`src/rtl/fault_test_sequencer.sv`:
```
// Fault test sequencer: issues one test vector to the golden and fault-injected
// CUT copies, waits for both ready flags (with timeout), and returns a diff record.
module fault_test_sequencer #(
    parameter int TV_W     = 70,
    parameter int RV_W     = 41,
    parameter int RDY_BIT  = 32,
    parameter int MIN_WAIT = 2,
    parameter int TIMEOUT  = 64,
    parameter int CNT_W    = 32
) (
    input  logic             clk,
    input  logic             rst,
    input  logic             cmd_valid,
    output logic             cmd_ready,
    input  logic [TV_W-2:0]  cmd_vector,
    output logic [TV_W-1:0]  cut_test_vector,
    input  logic [RV_W-1:0]  gold_result,
    input  logic [RV_W-1:0]  fault_result,
    output logic             inj_enable,
    output logic             rsp_valid,
    input  logic             rsp_ready,
    output logic [RV_W-1:0]  rsp_result,
    output logic [RV_W-1:0]  rsp_diff,
    output logic             rsp_timeout,
    input  logic             clear_counts,
    output logic [CNT_W-1:0] test_count,
    output logic [CNT_W-1:0] err_count
);

    localparam int WC_W = $clog2(TIMEOUT + 1);

    typedef enum logic [1:0] {S_IDLE, S_START, S_WAIT, S_RESP} state_t;

    state_t            state_q, state_d;
    logic [TV_W-2:0]   vec_q, vec_d;
    logic              start_q, start_d;
    logic              inj_q, inj_d;
    logic [WC_W-1:0]   wait_cnt_q, wait_cnt_d;
    logic              gold_done_q, gold_done_d;
    logic              fault_done_q, fault_done_d;
    logic [RV_W-1:0]   result_q, result_d;
    logic [RV_W-1:0]   diff_q, diff_d;
    logic              timeout_q, timeout_d;
    logic [CNT_W-1:0]  test_count_q, test_count_d;
    logic [CNT_W-1:0]  err_count_q, err_count_d;

    logic gold_rdy, fault_rdy, handshake;

    assign gold_rdy        = gold_result[RDY_BIT];
    assign fault_rdy       = fault_result[RDY_BIT];
    assign handshake       = (state_q == S_RESP) && rsp_ready;
    assign cmd_ready       = (state_q == S_IDLE);
    assign rsp_valid       = (state_q == S_RESP);
    assign cut_test_vector = {start_q, vec_q};
    assign inj_enable      = inj_q;
    assign rsp_result      = result_q;
    assign rsp_diff        = diff_q;
    assign rsp_timeout     = timeout_q;
    assign test_count      = test_count_q;
    assign err_count       = err_count_q;

    always_comb begin
        state_d      = state_q;
        vec_d        = vec_q;
        start_d      = start_q;
        inj_d        = inj_q;
        wait_cnt_d   = wait_cnt_q;
        gold_done_d  = gold_done_q;
        fault_done_d = fault_done_q;
        result_d     = result_q;
        diff_d       = diff_q;
        timeout_d    = timeout_q;
        case (state_q)
            S_IDLE: begin
                if (cmd_valid) begin
                    vec_d        = cmd_vector;
                    start_d      = 1'b1;
                    inj_d        = 1'b1;
                    wait_cnt_d   = '0;
                    gold_done_d  = 1'b0;
                    fault_done_d = 1'b0;
                    state_d      = S_START;
                end
            end
            S_START: begin
                start_d = 1'b0;
                state_d = S_WAIT;
            end
            S_WAIT: begin
                wait_cnt_d = wait_cnt_q + 1'b1;
                // Early ready flags may be left over from the previous operation.
                if (wait_cnt_q >= WC_W'(MIN_WAIT)) begin
                    if (gold_rdy) gold_done_d = 1'b1;
                    if (fault_rdy && !fault_done_q) begin
                        fault_done_d = 1'b1;
                        result_d     = fault_result;
                        diff_d       = gold_result ^ fault_result;
                    end else if (gold_rdy && !gold_done_q && fault_done_q) begin
                        diff_d = result_q ^ gold_result;
                    end
                end
                if (gold_done_d && fault_done_d) begin
                    timeout_d = 1'b0;
                    inj_d     = 1'b0;
                    state_d   = S_RESP;
                end else if (wait_cnt_q == WC_W'(TIMEOUT - 1)) begin
                    result_d  = fault_result;
                    diff_d    = gold_result ^ fault_result;
                    timeout_d = 1'b1;
                    inj_d     = 1'b0;
                    state_d   = S_RESP;
                end
            end
            S_RESP: begin
                if (rsp_ready) state_d = S_IDLE;
            end
            default: state_d = S_IDLE;
        endcase
    end

    // Saturating statistics; a clear wins over a same-cycle increment.
    always_comb begin
        test_count_d = test_count_q;
        err_count_d  = err_count_q;
        if (clear_counts) begin
            test_count_d = '0;
            err_count_d  = '0;
        end else if (handshake) begin
            if (test_count_q != '1) test_count_d = test_count_q + 1'b1;
            if ((timeout_q || (|diff_q)) && (err_count_q != '1))
                err_count_d = err_count_q + 1'b1;
        end
    end

    always_ff @(posedge clk or negedge rst) begin
        if (!rst) begin
            state_q      <= S_IDLE;
            vec_q        <= '0;
            start_q      <= 1'b0;
            inj_q        <= 1'b0;
            wait_cnt_q   <= '0;
            gold_done_q  <= 1'b0;
            fault_done_q <= 1'b0;
            result_q     <= '0;
            diff_q       <= '0;
            timeout_q    <= 1'b0;
            test_count_q <= '0;
            err_count_q  <= '0;
        end else begin
            state_q      <= state_d;
            vec_q        <= vec_d;
            start_q      <= start_d;
            inj_q        <= inj_d;
            wait_cnt_q   <= wait_cnt_d;
            gold_done_q  <= gold_done_d;
            fault_done_q <= fault_done_d;
            result_q     <= result_d;
            diff_q       <= diff_d;
            timeout_q    <= timeout_d;
            test_count_q <= test_count_d;
            err_count_q  <= err_count_d;
        end
    end

endmodule

```
`config.mk`:
```
export PLATFORM = ihp-sg13g2
export DESIGN_NAME = fault_test_sequencer
export DESIGN_NICKNAME = d
export VERILOG_FILES = /design/src/rtl/fault_test_sequencer.sv
export SDC_FILE = /design/constraint.sdc
export NUM_CORES = 1
export LEC_CHECK = 0
export BUFFER_PORTS_ARGS = -buffer_cell sg13g2_buf_4
export CAP_MARGIN = 20
export CORE_AREA = 25 25 236 239
export DETAILED_ROUTE_END_ITERATION = 8
export DIE_AREA = 0 0 261 264
export GPL_TIMING_DRIVEN = 0
export PLACE_DENSITY = 0.86
export SETUP_SLACK_MARGIN = 0.5
export SYNTH_ARGS = -nofsm -noshare
export SYNTH_HDL_FRONTEND = slang
export SYNTH_SLANG_ARGS = --single-unit
```
`constraint.sdc`:
```
create_clock -name clk -period 2 [get_ports clk]
set_input_delay 0.4 -clock clk [delete_from_list [all_inputs] [get_ports clk]]
set_output_delay 0.4 -clock clk [all_outputs]
set_load 0.05 [all_outputs]
```
* After elaboration in Yosys (flattened, before gate mapping)
Index checks and enable logic that the tools add are counted.
** Storage, ports and cells
- Output and inout bits :: 220
- Input bits :: 156
- Bits in registers :: 229
** Cells by class
- Magnitude comparators :: 1
- Bitwise operators :: 2
- Add/sub/neg operators :: 3
- Reduce and logical (&&, ||, !) cells :: 25
- Mux-type cells :: 38
- Equal/unequal tests :: 9
** Operators with widths (count)
- 41-bit 2-to-1 mux :: 9
- 32-bit 2-to-1 mux :: 6
- 41-bit XOR :: 2
- 32-bit by 1-bit adder with 32-bit output, second input constant :: 2
- 32-bit inequality test, second input constant :: 2
- 41-bit OR reduction :: 1
- 7-bit one-hot mux with 2 select lines :: 1
- 1-bit 2-to-1 mux :: 12
- 2-bit AND reduction :: 6
- 2-bit nonzero test :: 6
- 2-bit 2-to-1 mux :: 4
- 1-bit one-hot mux with 2 select lines :: 4
- 2-bit one-hot mux with 4 select lines :: 1
- 7-bit by 1-bit adder with 7-bit output, second input constant :: 1
- 7-bit by 6-bit == test with 1-bit output, second input constant :: 1
- 7-bit by 2-bit >= comparator with 1-bit output, second input constant :: 1
- 7-bit 2-to-1 mux :: 1
- 1-bit logical AND :: 6
- 3-bit AND reduction :: 2
- 2-bit == test, second input constant :: 2
- 3-bit inequality test, second input constant :: 1
- 2-bit by 1-bit == test with 1-bit output, second input constant :: 1
- 1-bit logical NOT :: 2
- 2-bit logical NOT :: 1
- other kinds (3) :: 3

* Logic depth before layout (Yosys ltp)
Gate-level depths: netlist of the first run.
- Depth after elaboration :: 8
- Mapped depth :: 11
- Mapped depth without buffers :: 6

* Least setup slack after synthesis of the first run
No wires, ideal clock.
- Kind :: flip-flop to flip-flop
- From :: reg err_count_q[1], in the netlist err_count[1]
- To :: reg err_count_q[14], in the netlist err_count[14]
- Library setup time :: 118 ps
- Clock period less this slack :: 1655 ps
- Arrival :: 1537 ps
- Cell stages (with the launch flop) :: 12
- Path slack :: 345 ps
- Required time :: 1882 ps
- Path buffers :: 5
- Cell sequence :: dfrbpq_1 buf_4 and4_1 buf_8 and4_1 buf_4 and4_1 nand3b_1 buf_8 buf_8 nor3_1 mux2_1
** On the way
- Word-level cells in the longest chain between the ends :: 4
- Elaborated cells on any way between the ends :: 8
- Those cells by class :: add/sub (1); eq/ne (1); mux (3); reduce/logical (3)
** Ends and longest elaborated chain
- start: declaration :: RTL line 45 : logic [CNT_W-1:0] err_count_q, err_count_d;
- start signal: assignment :: RTL line 161 : err_count_q <= err_count_d;
- 32-bit by 1-bit adder with 32-bit output or 32-bit inequality test (tied branches) :: RTL line 131, 130
- 32-bit 2-to-1 mux or 1-bit logical AND (tied branches) :: RTL line 130 : if ((timeout_q || (|diff_q)) && (err_count_q != '1))
- 32-bit 2-to-1 mux or 2-bit nonzero test (tied branches)
- 32-bit 2-to-1 mux or 2-bit AND reduction (tied branches)
Parallel ways exist; a longest one is shown, timed or not. The select of a mux whose other input is x is not followed.
A chain may end at the register's enable or synchronous reset.

* Worst setup path in the final report of the first run
- From :: reg wait_cnt_q[2]
- To :: reg wait_cnt_q[5]
** On the way
- Word-level cells in the longest chain between the ends :: 2
** Ends and longest elaborated chain
- start: declaration :: RTL line 38 : logic [WC_W-1:0] wait_cnt_q, wait_cnt_d;
- start signal: assignment :: RTL line 154 : wait_cnt_q <= wait_cnt_d;
- 7-bit by 1-bit adder with 7-bit output :: RTL line 90 : wait_cnt_d = wait_cnt_q + 1'b1;
- 7-bit one-hot mux with 2 select lines :: RTL line 73 : case (state_q)
No other way between the ends.

==> results of run 1 <==
-- power by group through the flow --
stage                     registers (uW)  clock network (uW)  logic, uW
after CTS                           9290                4090       8500
after global routing                9480                4260       9150
after detailed placement            9310                   0       7840
after floorplan                    11500                   0       2330
after global placement              9270                   0       7570
final                               9350                4080       8780
-- cell type report --
| type | instances | area, um^2 |
|---|---|---|
| inverter | 27 | 149 |
| fill | 1779 | 12400 |
| multi-input combinational | 759 | 9750 |
| clock buffer | 42 | 1690 |
| timing repair buffer | 566 | 7910 |
| buffer | 83 | 1360 |
| sequential | 229 | 11300 |
-- per-stage QoR --
stage / instances / power [uW] / setup slack [ns] / area, um^2 / util
floorplan: 1098 / 13900 / 0.481 / 21600 / -
global placement: 1472 / 16800 / -0.154 / 27000 / 0.607
detailed placement: 1563 / 17100 / 0.0429 / 27700 / 0.622
CTS: 1654 / 21900 / 0.348 / 31100 / 0.700
global route: 1706 / 22900 / 0.205 / 32100 / 0.722
finish: 1706 / 22200 / 0.286 / 32100 / 0.722
-- cells in the mapped netlist, types with 30 or more instances --
cell type / count
nor4_1: 57
nor4_2: 42
and4_1: 51
xnor2_1: 31
nand2_1: 64
mux2_1: 116
nor2_1: 62
nand4_1: 30
dfrbpq_1: 229
buf_1: 38
or2_1: 42
nor2_2: 39
a21oi_1: 69
-- worst paths after layout --
kind                                     from            end  depth (start not counted)
worst max-delay path            wait_cnt_q[2]  wait_cnt_q[5]                         18
worst min-delay path                  start_q        start_q                          2
worst max register to register  wait_cnt_q[2]  wait_cnt_q[5]                         18
worst min register to register        start_q        start_q                          2
max in group asynchronous                 rst       vec_q[6]                          6
min in group asynchronous                 rst  wait_cnt_q[5]                          3
-- timing repair --
action / in CTS / in global routing
setup endpoints to repair: 188 / 198
setup buffers: 49 / 52
pin swaps: 33 / 76
resized for setup: 152 / 81
-- cells by family after synthesis --
group           count (synthesis)  synth area share
mux                           116            0.0978
flops                         229             0.521
xor+xnor                       35            0.0236
compound gates                108            0.0482
simple gates                  500             0.254
buf+inv                       110            0.0546
-- metal layers --
metal   up-vias  wire, um  global-route usage
Metal1     5362         -                   -
Metal2     5229     34400               0.293
Metal3      356     26800               0.174
Metal4        2      2000             0.00120
Metal5        -        15                   0
-- flip-flops by register name (all words and copies together), names as in the netlist --
register / flops
state_q: 2
wait_cnt_q: 7
inj_enable: 1
start_q: 1
err_count: 32
test_count: 32
gold_done_q: 1
rsp_result: 41
vec_q: 69
fault_done_q: 1
rsp_diff: 41
rsp_timeout: 1
-- tightest hold or removal path: stages, from the launching register on --
cell      delay (ns)
dfrbpq_1        0.17
a21oi_1         0.04
a21oi_1         0.03
==> metrics, run 1 <==
share of layout cells above drive strength 1 0.417; cell internal pwr 15000 uW; DRC viols 0; remaining antenna violation count 0; Setup-failing EPs final 0; CP bufs+invs 14; slowest CP cell dfrbpq_1; CTS Buffer Depth 3; Starting Density 0.484; CTS tree done; worst slew pin tran 0.291 ns; Pre-antenna DRT Iters 5; Max-Cap Viols 0; most frequent cell on the critical path buf_1; Synth top area share 0.521; clk slew on worst S/H paths 0.03 ns; max-fanout violation count 0; critical path launch point type register; Synthesis Warnings 1; Rel. slew slack 0.884; first-pass GRT wire length 89200 um; Synth Instances 1098; Switching Power roughly 7200 uW; critical path data arrival time around 1.9 ns; core area 0.0445 mm^2; post-DP HPWL ~48000 um; predominant post-synthesis flop cell dfrbpq_1; gpl congestion between 0.6 and 0.7; worst-skew pair later-pin latency ~0.29 ns; vias in the first global route 10983; Initial DRC Count between 700 and 800; tapcell count 0; Die Ht 264 um; Antenna diodes 0; leading cell type in the layout, fill and taps excluded buf_4; vias per cell 6.42; Crit Path Class register to register; H-tree Lvls 3; largest net degree at the start of global routing 9; Synth area leaders dfrbpq_1 (52%), mux2_1 (9.8%), nor4_2 (4.2%), and4_1 (3.4%), a21oi_1 (2.9%); initial antenna violation count 0; routed vias ~11000; status finished clean; hold buffers post-CTS 0; hold_ws roughly 0.29 ns; Post-Syn Area per Cell slightly below 20 um^2; register area share after synthesis 0.521; fin. max-slew vios 0; CP Max Fanout 3; IR Drop Worst-Case VDD 9.89 mV; GRT Total Usage 0.114; Post-Route WL 63200 um; slowest stage delay, CP between 0.15 and 0.2 ns; CP top delay family buffers and inverters; largest area contributor in the netlist dfrbpq_1; Worst Hold Class register to register; Power Dens Cells roughly 690 mW/mm^2; die outline width 261 um; final worst path period need 1.71 ns; Nets roughly 1900; Clock Sinks roughly 230; WP data required 2.17 ns; worst reg-to-reg setup slack 0.29 ns; CTS buffer count 38; Distinct cells, synth 34; drt wl/cell ~37 um; RSZ-0062 raised after global routing true; Switching Fraction 0.326; setup TNS 0 ns; I/O Pins about 380; period utilization 0.857; syn nets 1254; FF+latch count, synth between 200 and 250; Root Buffer buf_8; post-synthesis cell area between 0.02 and 0.025 mm^2; Final Hold Vio Count 0; full die area between 0.06 and 0.07 mm^2; Peak Freq 583 MHz; Rows 56; grt total ovfl 0; leakage power between 1 and 1.5 uW; Clock power frac 0.184; Sequential Power Share 0.421; IO Port Bufs roughly 370; P&R area growth vs syn 49.2%; most frequent cells in the layout buf_4 (388), dfrbpq_1 (208), buf_1 (160); worst-path cell chain buf_8 > nand4_1 > buf_1 > buf_1 > buf_1 > buf_1 > buf_1 > buf_1 > buf_1 > buf_1 > buf_1 > buf_1 > buf_1 > buf_2 > nor2_2 > mux2_1 > a22oi_1 > inv_1; crit path capture type register; clk_skew between 0.009 and 0.01 ns; power share of the combinational group 0.395
No activity file was read; power rests on OpenSTA's default activity.
==> run 2, diff against run 1 <==
Settings changed: CORE_AREA 25 25 236 239 to 18 18 229 232, DIE_AREA 0 0 261 264 to 0 0 247 250.
Clock period 2 ns to 1.8 ns, I/O delays scaled along.
==> run 2 against run 1 <==
Worst hold slack worse by 0.029 ns. Register-to-register slack worse by 0.16 ns. Setup slack lost 0.16 ns. Total power grew 13%. Flip-flop and latch count unchanged. Die area down 10%. Count of clock-buffer cells in the layout stayed put. Final cell count grew 1.8%. Non-clock buffer count rose by 31. Routed wire length up 3.3%. Critical path type unchanged.
==> metrics, run 2 (same netlist as run 1, synthesis figures left out) <==
Reg area 0.0113 mm^2 (about the same); Peak Freq 596 MHz (was 583 MHz); Final Cell Area 0.0331 mm^2 (was 0.0321 mm^2); crit path capture type register (unchanged); leading cell type in the layout, fill and taps excluded buf_4 (unchanged); core area 0.0446 mm^2 (was 0.0445 mm^2); FILL cells 1662 (was 1779); tapcell count 0 (unchanged); CTS Buffer Depth 3 (unchanged); Power, Total 25200 uW (was 22200 uW); hold_ws 0.257 ns (was 0.286 ns); IR Drop Worst-Case VDD 8.52 mV (was 9.89 mV); DR WL Metal3 25500 um (was 26800 um); RSZ-0062 raised after global routing true (unchanged); Crit Path Class register to register (unchanged); P&R area growth vs syn 53.9% (was 49.2%); Pre-antenna DRT Iters 5 (unchanged); final worst path period need 1.68 ns (was 1.71 ns); Starting Density 0.482 (was 0.484); Clock Sinks 229 (unchanged); worst-path cell chain buf_8 > nor4_2 > a21o_1 > a22oi_1 > buf_4 > buf_1 > a21oi_2 > buf_8 > buf_16 > buf_16 > nor2_2 > a221oi_1 (was buf_8 > nand4_1 > buf_1 > buf_1 > buf_1 > buf_1 > buf_1 > buf_1 > buf_1 > buf_1 > buf_1 > buf_1 > buf_1 > buf_2 > nor2_2 > mux2_1 > a22oi_1 > inv_1); H-tree Lvls 3 (unchanged); largest net degree at the start of global routing 9 (unchanged); WP data required 1.92 ns (was 2.17 ns); WL Metal2 35400 um (was 34400 um); multi-input logic area 0.00991 mm^2 (was 0.00975 mm^2); vias per cell 6.66 (was 6.42); worst-skew pair later-pin latency 0.29 ns (about the same); clk slew on worst S/H paths 0.03 ns (about the same); Root Buffer buf_8 (unchanged); slowest CP cell nor4_2 (was dfrbpq_1); clk_skew 0.00650 ns (was 0.00905 ns); Antenna diodes 0 (unchanged); fin. max-slew vios 0 (unchanged); Nets 1891 (was 1860); drt wl/cell 37.6 um (was 37.0 um); slowest stage delay, CP 0.23 ns (was 0.19 ns); CP top delay family buffers and inverters (unchanged); full die area 0.0618 mm^2 (was 0.0689 mm^2); Setup-failing EPs final 0 (unchanged); grt total ovfl 0 (unchanged); max-fanout violation count 0 (unchanged); CP Max Fanout 8 (was 3); Placed Instances 1564 (was 1563); worst slew pin tran 0.303 ns (was 0.291 ns); Rows 56 (unchanged); Largest Register vec_q (unchanged); setup TNS 0 ns (unchanged); I/O Pins 376 (unchanged); Initial DRC Count 784 (was 708); critical path data arrival time 1.80 ns (was 1.89 ns); remaining antenna violation count 0 (unchanged); routed vias 11574 (was 10949); Worst Hold Class input pin to register (was register to register); Max-Cap Viols 0 (unchanged); GRT Total Usage 0.130 (was 0.114); period utilization 0.932 (was 0.857); DR WL Metal4 4340 um (was 2000 um); die outline width 247 um (was 261 um); share of layout cells above drive strength 1 0.453 (was 0.417); final non-filler cell total 1737 (was 1706); post-DP HPWL 45800 um (was 47800 um); gpl congestion 0.595 (was 0.603); leakage power 1.10 uW (was 1.12 uW); vias in the first global route 11389 (was 10983); critical path launch point type register (unchanged); Final Hold Vio Count 0 (unchanged); Power Dens Cells 760 mW/mm^2 (was 691 mW/mm^2); CTS tree done (unchanged); CTS buffer count 38 (unchanged); first-pass GRT wire length 91300 um (was 89200 um); Rel. slew slack 0.879 (was 0.884); max reg flops 69 (unchanged); IO Port Bufs 374 (unchanged); initial antenna violation count 0 (unchanged); status finished clean (unchanged); most frequent cells in the layout buf_4 (382), dfrbpq_1 (185), buf_1 (164) (was buf_4 (388), dfrbpq_1 (208), buf_1 (160)); CP bufs+invs 6 (was 14); Post-Route WL 65300 um (was 63200 um); Die Ht 250 um (was 264 um); DP Area 0.0279 mm^2 (was 0.0277 mm^2); DRC viols 0 (unchanged)
run 2: report_power, final:
group / internal, uW / total, uW / switching (uW)
clock: 2990 / 4590 / 1600
sequential: 9410 / 10400 / 1010
combinational: 4560 / 10200 / 5620
total: 17000 / 25200 / 8240
run 2: final cells by class:
type	instances	area share
clock buffer	42	0.0509
sequential	229	0.341
buffer	83	0.0477
timing repair buffer	597	0.256
inverter	27	0.00482
multi-input combinational	759	0.299
run 2: metal layers:
metal | vias up | global-route usage | share of wire
Metal1 | 5432 | - | -
Metal2 | 5560 | 0.345 | 0.54
Metal3 | 576 | 0.181 | 0.39
Metal4 | 6 | 0.0135 | 0.067
Metal5 | - | 0 | 0.00029
run 2: worst paths after layout:
path	startpoint	endpoint	slack, ns	depth (start not counted)
hold / removal	cmd_vector[14]	vec_q[14]	0.26	2
hold reg to reg	start_q	start_q	0.29	2
setup / recovery	wait_cnt_q[5]	rsp_diff[32]	0.12	12
setup reg to reg	wait_cnt_q[5]	rsp_diff[32]	0.12	12
max in group asynchronous	rst	rsp_diff[31]	0.60	5
min in group asynchronous	rst	rsp_diff[33]	0.55	3
run 2: metrics by stage:
step | worst slack [ns] | utilization
after floorplan | 0.281 | -
after global placement | -0.338 | 0.611
after detailed placement | -0.164 | 0.626
after CTS | 0.221 | 0.722
after global routing | 0.0494 | 0.743
final | 0.123 | 0.743
run 2: worst register-to-register path, delay by kind of cell, from the launching register on:
family                 cells  stage delay, ns
buffers and inverters      6            0.53
DFF                        1            0.18
AOI/OAI and AO/OA          4            0.53
and+or+nand+nor            2            0.26
run 2: what timing repair did:
item	CTS	global route
hold buffers	0	0
pin swaps	82	83
endpoints found under the setup margin	218	219
setup buffers	70	61
resized for setup	237	72
==> run 3, diff against run 2 <==
Settings changed: ABC_AREA set to 1, CORE_AREA 18 18 229 232 to 18 18 228 231, DIE_AREA 0 0 247 250 to 0 0 246 249.
==> run 3 against run 2 <==
The run now ends with setup timing unresolved. Design area rose by 7.1%. Non-clock buffer count rose by 142. Global-route usage rose by 2.2 points. Via count rose by 22%. Clock power rose by 2%. Clock skew rose by 0.014 ns. Count of clock-buffer cells in the layout did not move. Fmax fell by 53%. Largest cell class is now non-clock buffers. Largest power group is now combinational logic.
==> metrics, run 3 <==
status finished with violations (was finished clean); failing checks setup timing; Post-Route WL 82100 um (was 65300 um); Die Ht 249 um (was 250 um); Antenna diodes 0 (unchanged); FILL cells 1373 (was 1662); register area share after synthesis 0.527 (was 0.521); Synthesis Warnings 1 (unchanged); Worst Hold Class input pin to register (unchanged); share of layout cells above drive strength 1 0.412 (was 0.453); Rel. slew slack 0.872 (was 0.879); post-DP HPWL 45800 um (about the same); initial antenna violation count 0 (unchanged); IR Drop Worst-Case VDD 11.1 mV (was 8.52 mV); max-fanout violation count 0 (unchanged); final worst-path setup slack -1.78 ns (was 0.123 ns); IO Port Bufs 374 (unchanged); max reg flops 69 (unchanged); Reg area 0.0112 mm^2 (was 0.0113 mm^2); Nets 2201 (was 1891); critical path data arrival time 3.75 ns (was 1.80 ns); drt wl/cell 40.1 um (was 37.6 um); remaining antenna violation count 0 (unchanged); leakage power 1.03 uW (was 1.10 uW); setup TNS -94.41 ns (was 0 ns); core area 0.0444 mm^2 (was 0.0446 mm^2); Initial DRC Count 1541 (was 784); FF+latch count, synth 229 (unchanged); leading cell type in the layout, fill and taps excluded buf_4 (unchanged); predominant post-synthesis flop cell dfrbpq_1 (unchanged); CTS Buffer Depth 3 (unchanged); clk slew on worst S/H paths 0.03 ns (about the same); I/O Pins 376 (unchanged); CTS buffer count 38 (unchanged); Synth top area share 0.527 (was 0.521); period utilization 1.99 (was 0.932); Clock Sinks 229 (unchanged); worst-skew pair later-pin latency 0.31 ns (was 0.29 ns); vias in the first global route 12823 (was 11389); Pre-antenna DRT Iters 7 (was 5); Power Dens Cells 822 mW/mm^2 (was 760 mW/mm^2); slowest CP cell nand4_1 (was nor4_2); tapcell count 0 (unchanged); P&R area growth vs syn 66.7% (was 53.9%); Largest Register vec_q (unchanged); grt total ovfl 0 (unchanged); Synth area leaders dfrbpq_1 (53%), mux2_1 (9.3%), nand2_1 (5.7%), xnor2_1 (5.4%), nand3_1 (4.3%) (was dfrbpq_1 (52%), mux2_1 (9.8%), nor4_2 (4.2%), and4_1 (3.4%), a21oi_1 (2.9%)); die outline width 246 um (was 247 um); largest net degree at the start of global routing 9 (unchanged); multi-input logic area 0.00939 mm^2 (was 0.00991 mm^2); Power, Total 29200 uW (was 25200 uW); most frequent cell on the critical path buf_2; Starting Density 0.480 (was 0.482); Crit Path Class register to register (unchanged); post-place setup slack -1.72 ns (was -0.164 ns); Distinct cells, synth 25 (was 34); crit path capture type register (unchanged); DRC viols 0 (unchanged); worst slew pin tran 0.321 ns (was 0.303 ns); first-pass GRT wire length 105000 um (was 91300 um); Setup-failing EPs final 124 (was 0); critical path launch point type register (unchanged); most frequent cell after synthesis dfrbpq_1 (unchanged); slowest stage delay, CP 0.21 ns (was 0.23 ns); post-synthesis cell area 0.0213 mm^2 (was 0.0215 mm^2); CTS tree done (unchanged); clk_skew 0.0201 ns (was 0.00650 ns); RSZ-0062 raised after global routing true (unchanged); Rows 56 (unchanged); CP Max Fanout 2 (was 8); vias per cell 6.87 (was 6.66); Post-Syn Area per Cell 17.0 um^2 (was 19.6 um^2); syn nets 1406 (was 1254); routed vias 14067 (was 11574); H-tree Lvls 3 (unchanged); GRT Total Usage 0.152 (was 0.130); Max-Cap Viols 0 (unchanged); final worst path period need 3.58 ns (was 1.68 ns); full die area 0.0613 mm^2 (was 0.0618 mm^2); Root Buffer buf_8 (unchanged); most frequent cells in the layout buf_4 (381), buf_1 (244), dfrbpq_1 (216) (was buf_4 (382), dfrbpq_1 (185), buf_1 (164)); fin. max-slew vios 0 (unchanged); WP data required 1.97 ns (was 1.92 ns); hold_ws 0.246 ns (was 0.257 ns); synth cell count leaders dfrbpq_1 (229), nand2_1 (168), inv_1 (128) (was dfrbpq_1 (229), mux2_1 (116), a21oi_1 (69)); Final Hold Vio Count 0 (unchanged); largest area contributor in the netlist dfrbpq_1 (unchanged); gpl congestion 0.630 (was 0.595); Synth Instances 1250 (was 1098); Peak Freq 279 MHz (was 596 MHz)
run 3: critical path, delay by kind of cell, from the launching register on:
kind          cells  cell delay [ns]
simple gates      9             0.85
buf+inv          33             2.41
flops             1             0.20
run 3: metal layers:
metal,up-vias,GRT usage,routed length [um]
Metal1,5954,-,-
Metal4,50,0.0270,12800
Metal2,6707,0.394,37800
Metal3,1356,0.211,31400
Metal5,-,0,157
run 3: report_power, final:
group	internal [uW]	switching, uW
Sequential	9480	968
Combinational	7030	7030
Clock	2990	1690
Total	19500	9680
run 3: area by class of cell:
| cell class | instances | area share |
|---|---|---|
| plain buffers | 67 | 0.0427 |
| clock buffers | 42 | 0.0475 |
| inverters | 130 | 0.0222 |
| multi-input cells | 824 | 0.265 |
| flip-flops and latches | 229 | 0.317 |
| repair buffers | 755 | 0.306 |
run 3: path summary, 6_finish.rpt:
path	startpoint	endpoint	slack [ns]	cells past startpoint
min in group asynchronous	rst	rsp_result[26]	0.48	2
worst max register to register	test_count[1]	test_count[10]	-1.78	42
worst max-delay path	test_count[1]	test_count[10]	-1.78	42
worst min register to register	start_q	start_q	0.31	2
worst min-delay path	rsp_ready	state_q[0]	0.25	2
max in group asynchronous	rst	rsp_diff[20]	0.51	5
run 3: cells by family after synthesis:
| group | Yosys count | share of synthesized area |
|---|---|---|
| flops | 229 | 0.527 |
| xor+xnor | 81 | 0.0552 |
| simple gates | 509 | 0.205 |
| mux | 109 | 0.0929 |
| compound gates | 125 | 0.0574 |
| buf+inv | 197 | 0.0629 |
run 3: timing repair:
| action | CTS | global route |
|---|---|---|
| gates resized for setup | 264 | 253 |
| setup endpoints to repair | 239 | 244 |
| pin swaps | 77 | 98 |
| hold buffers | 0 | 0 |
| setup buffers | 210 | 69 |
run 3: per-stage QoR:
stage,area [um^2],utilization,instances
floorplan,21900,-,1250
global placement,27300,0.615,1624
detailed placement,28000,0.632,1726
CTS,33400,0.752,1978
global route,35500,0.799,2047
finish,35500,0.799,2047
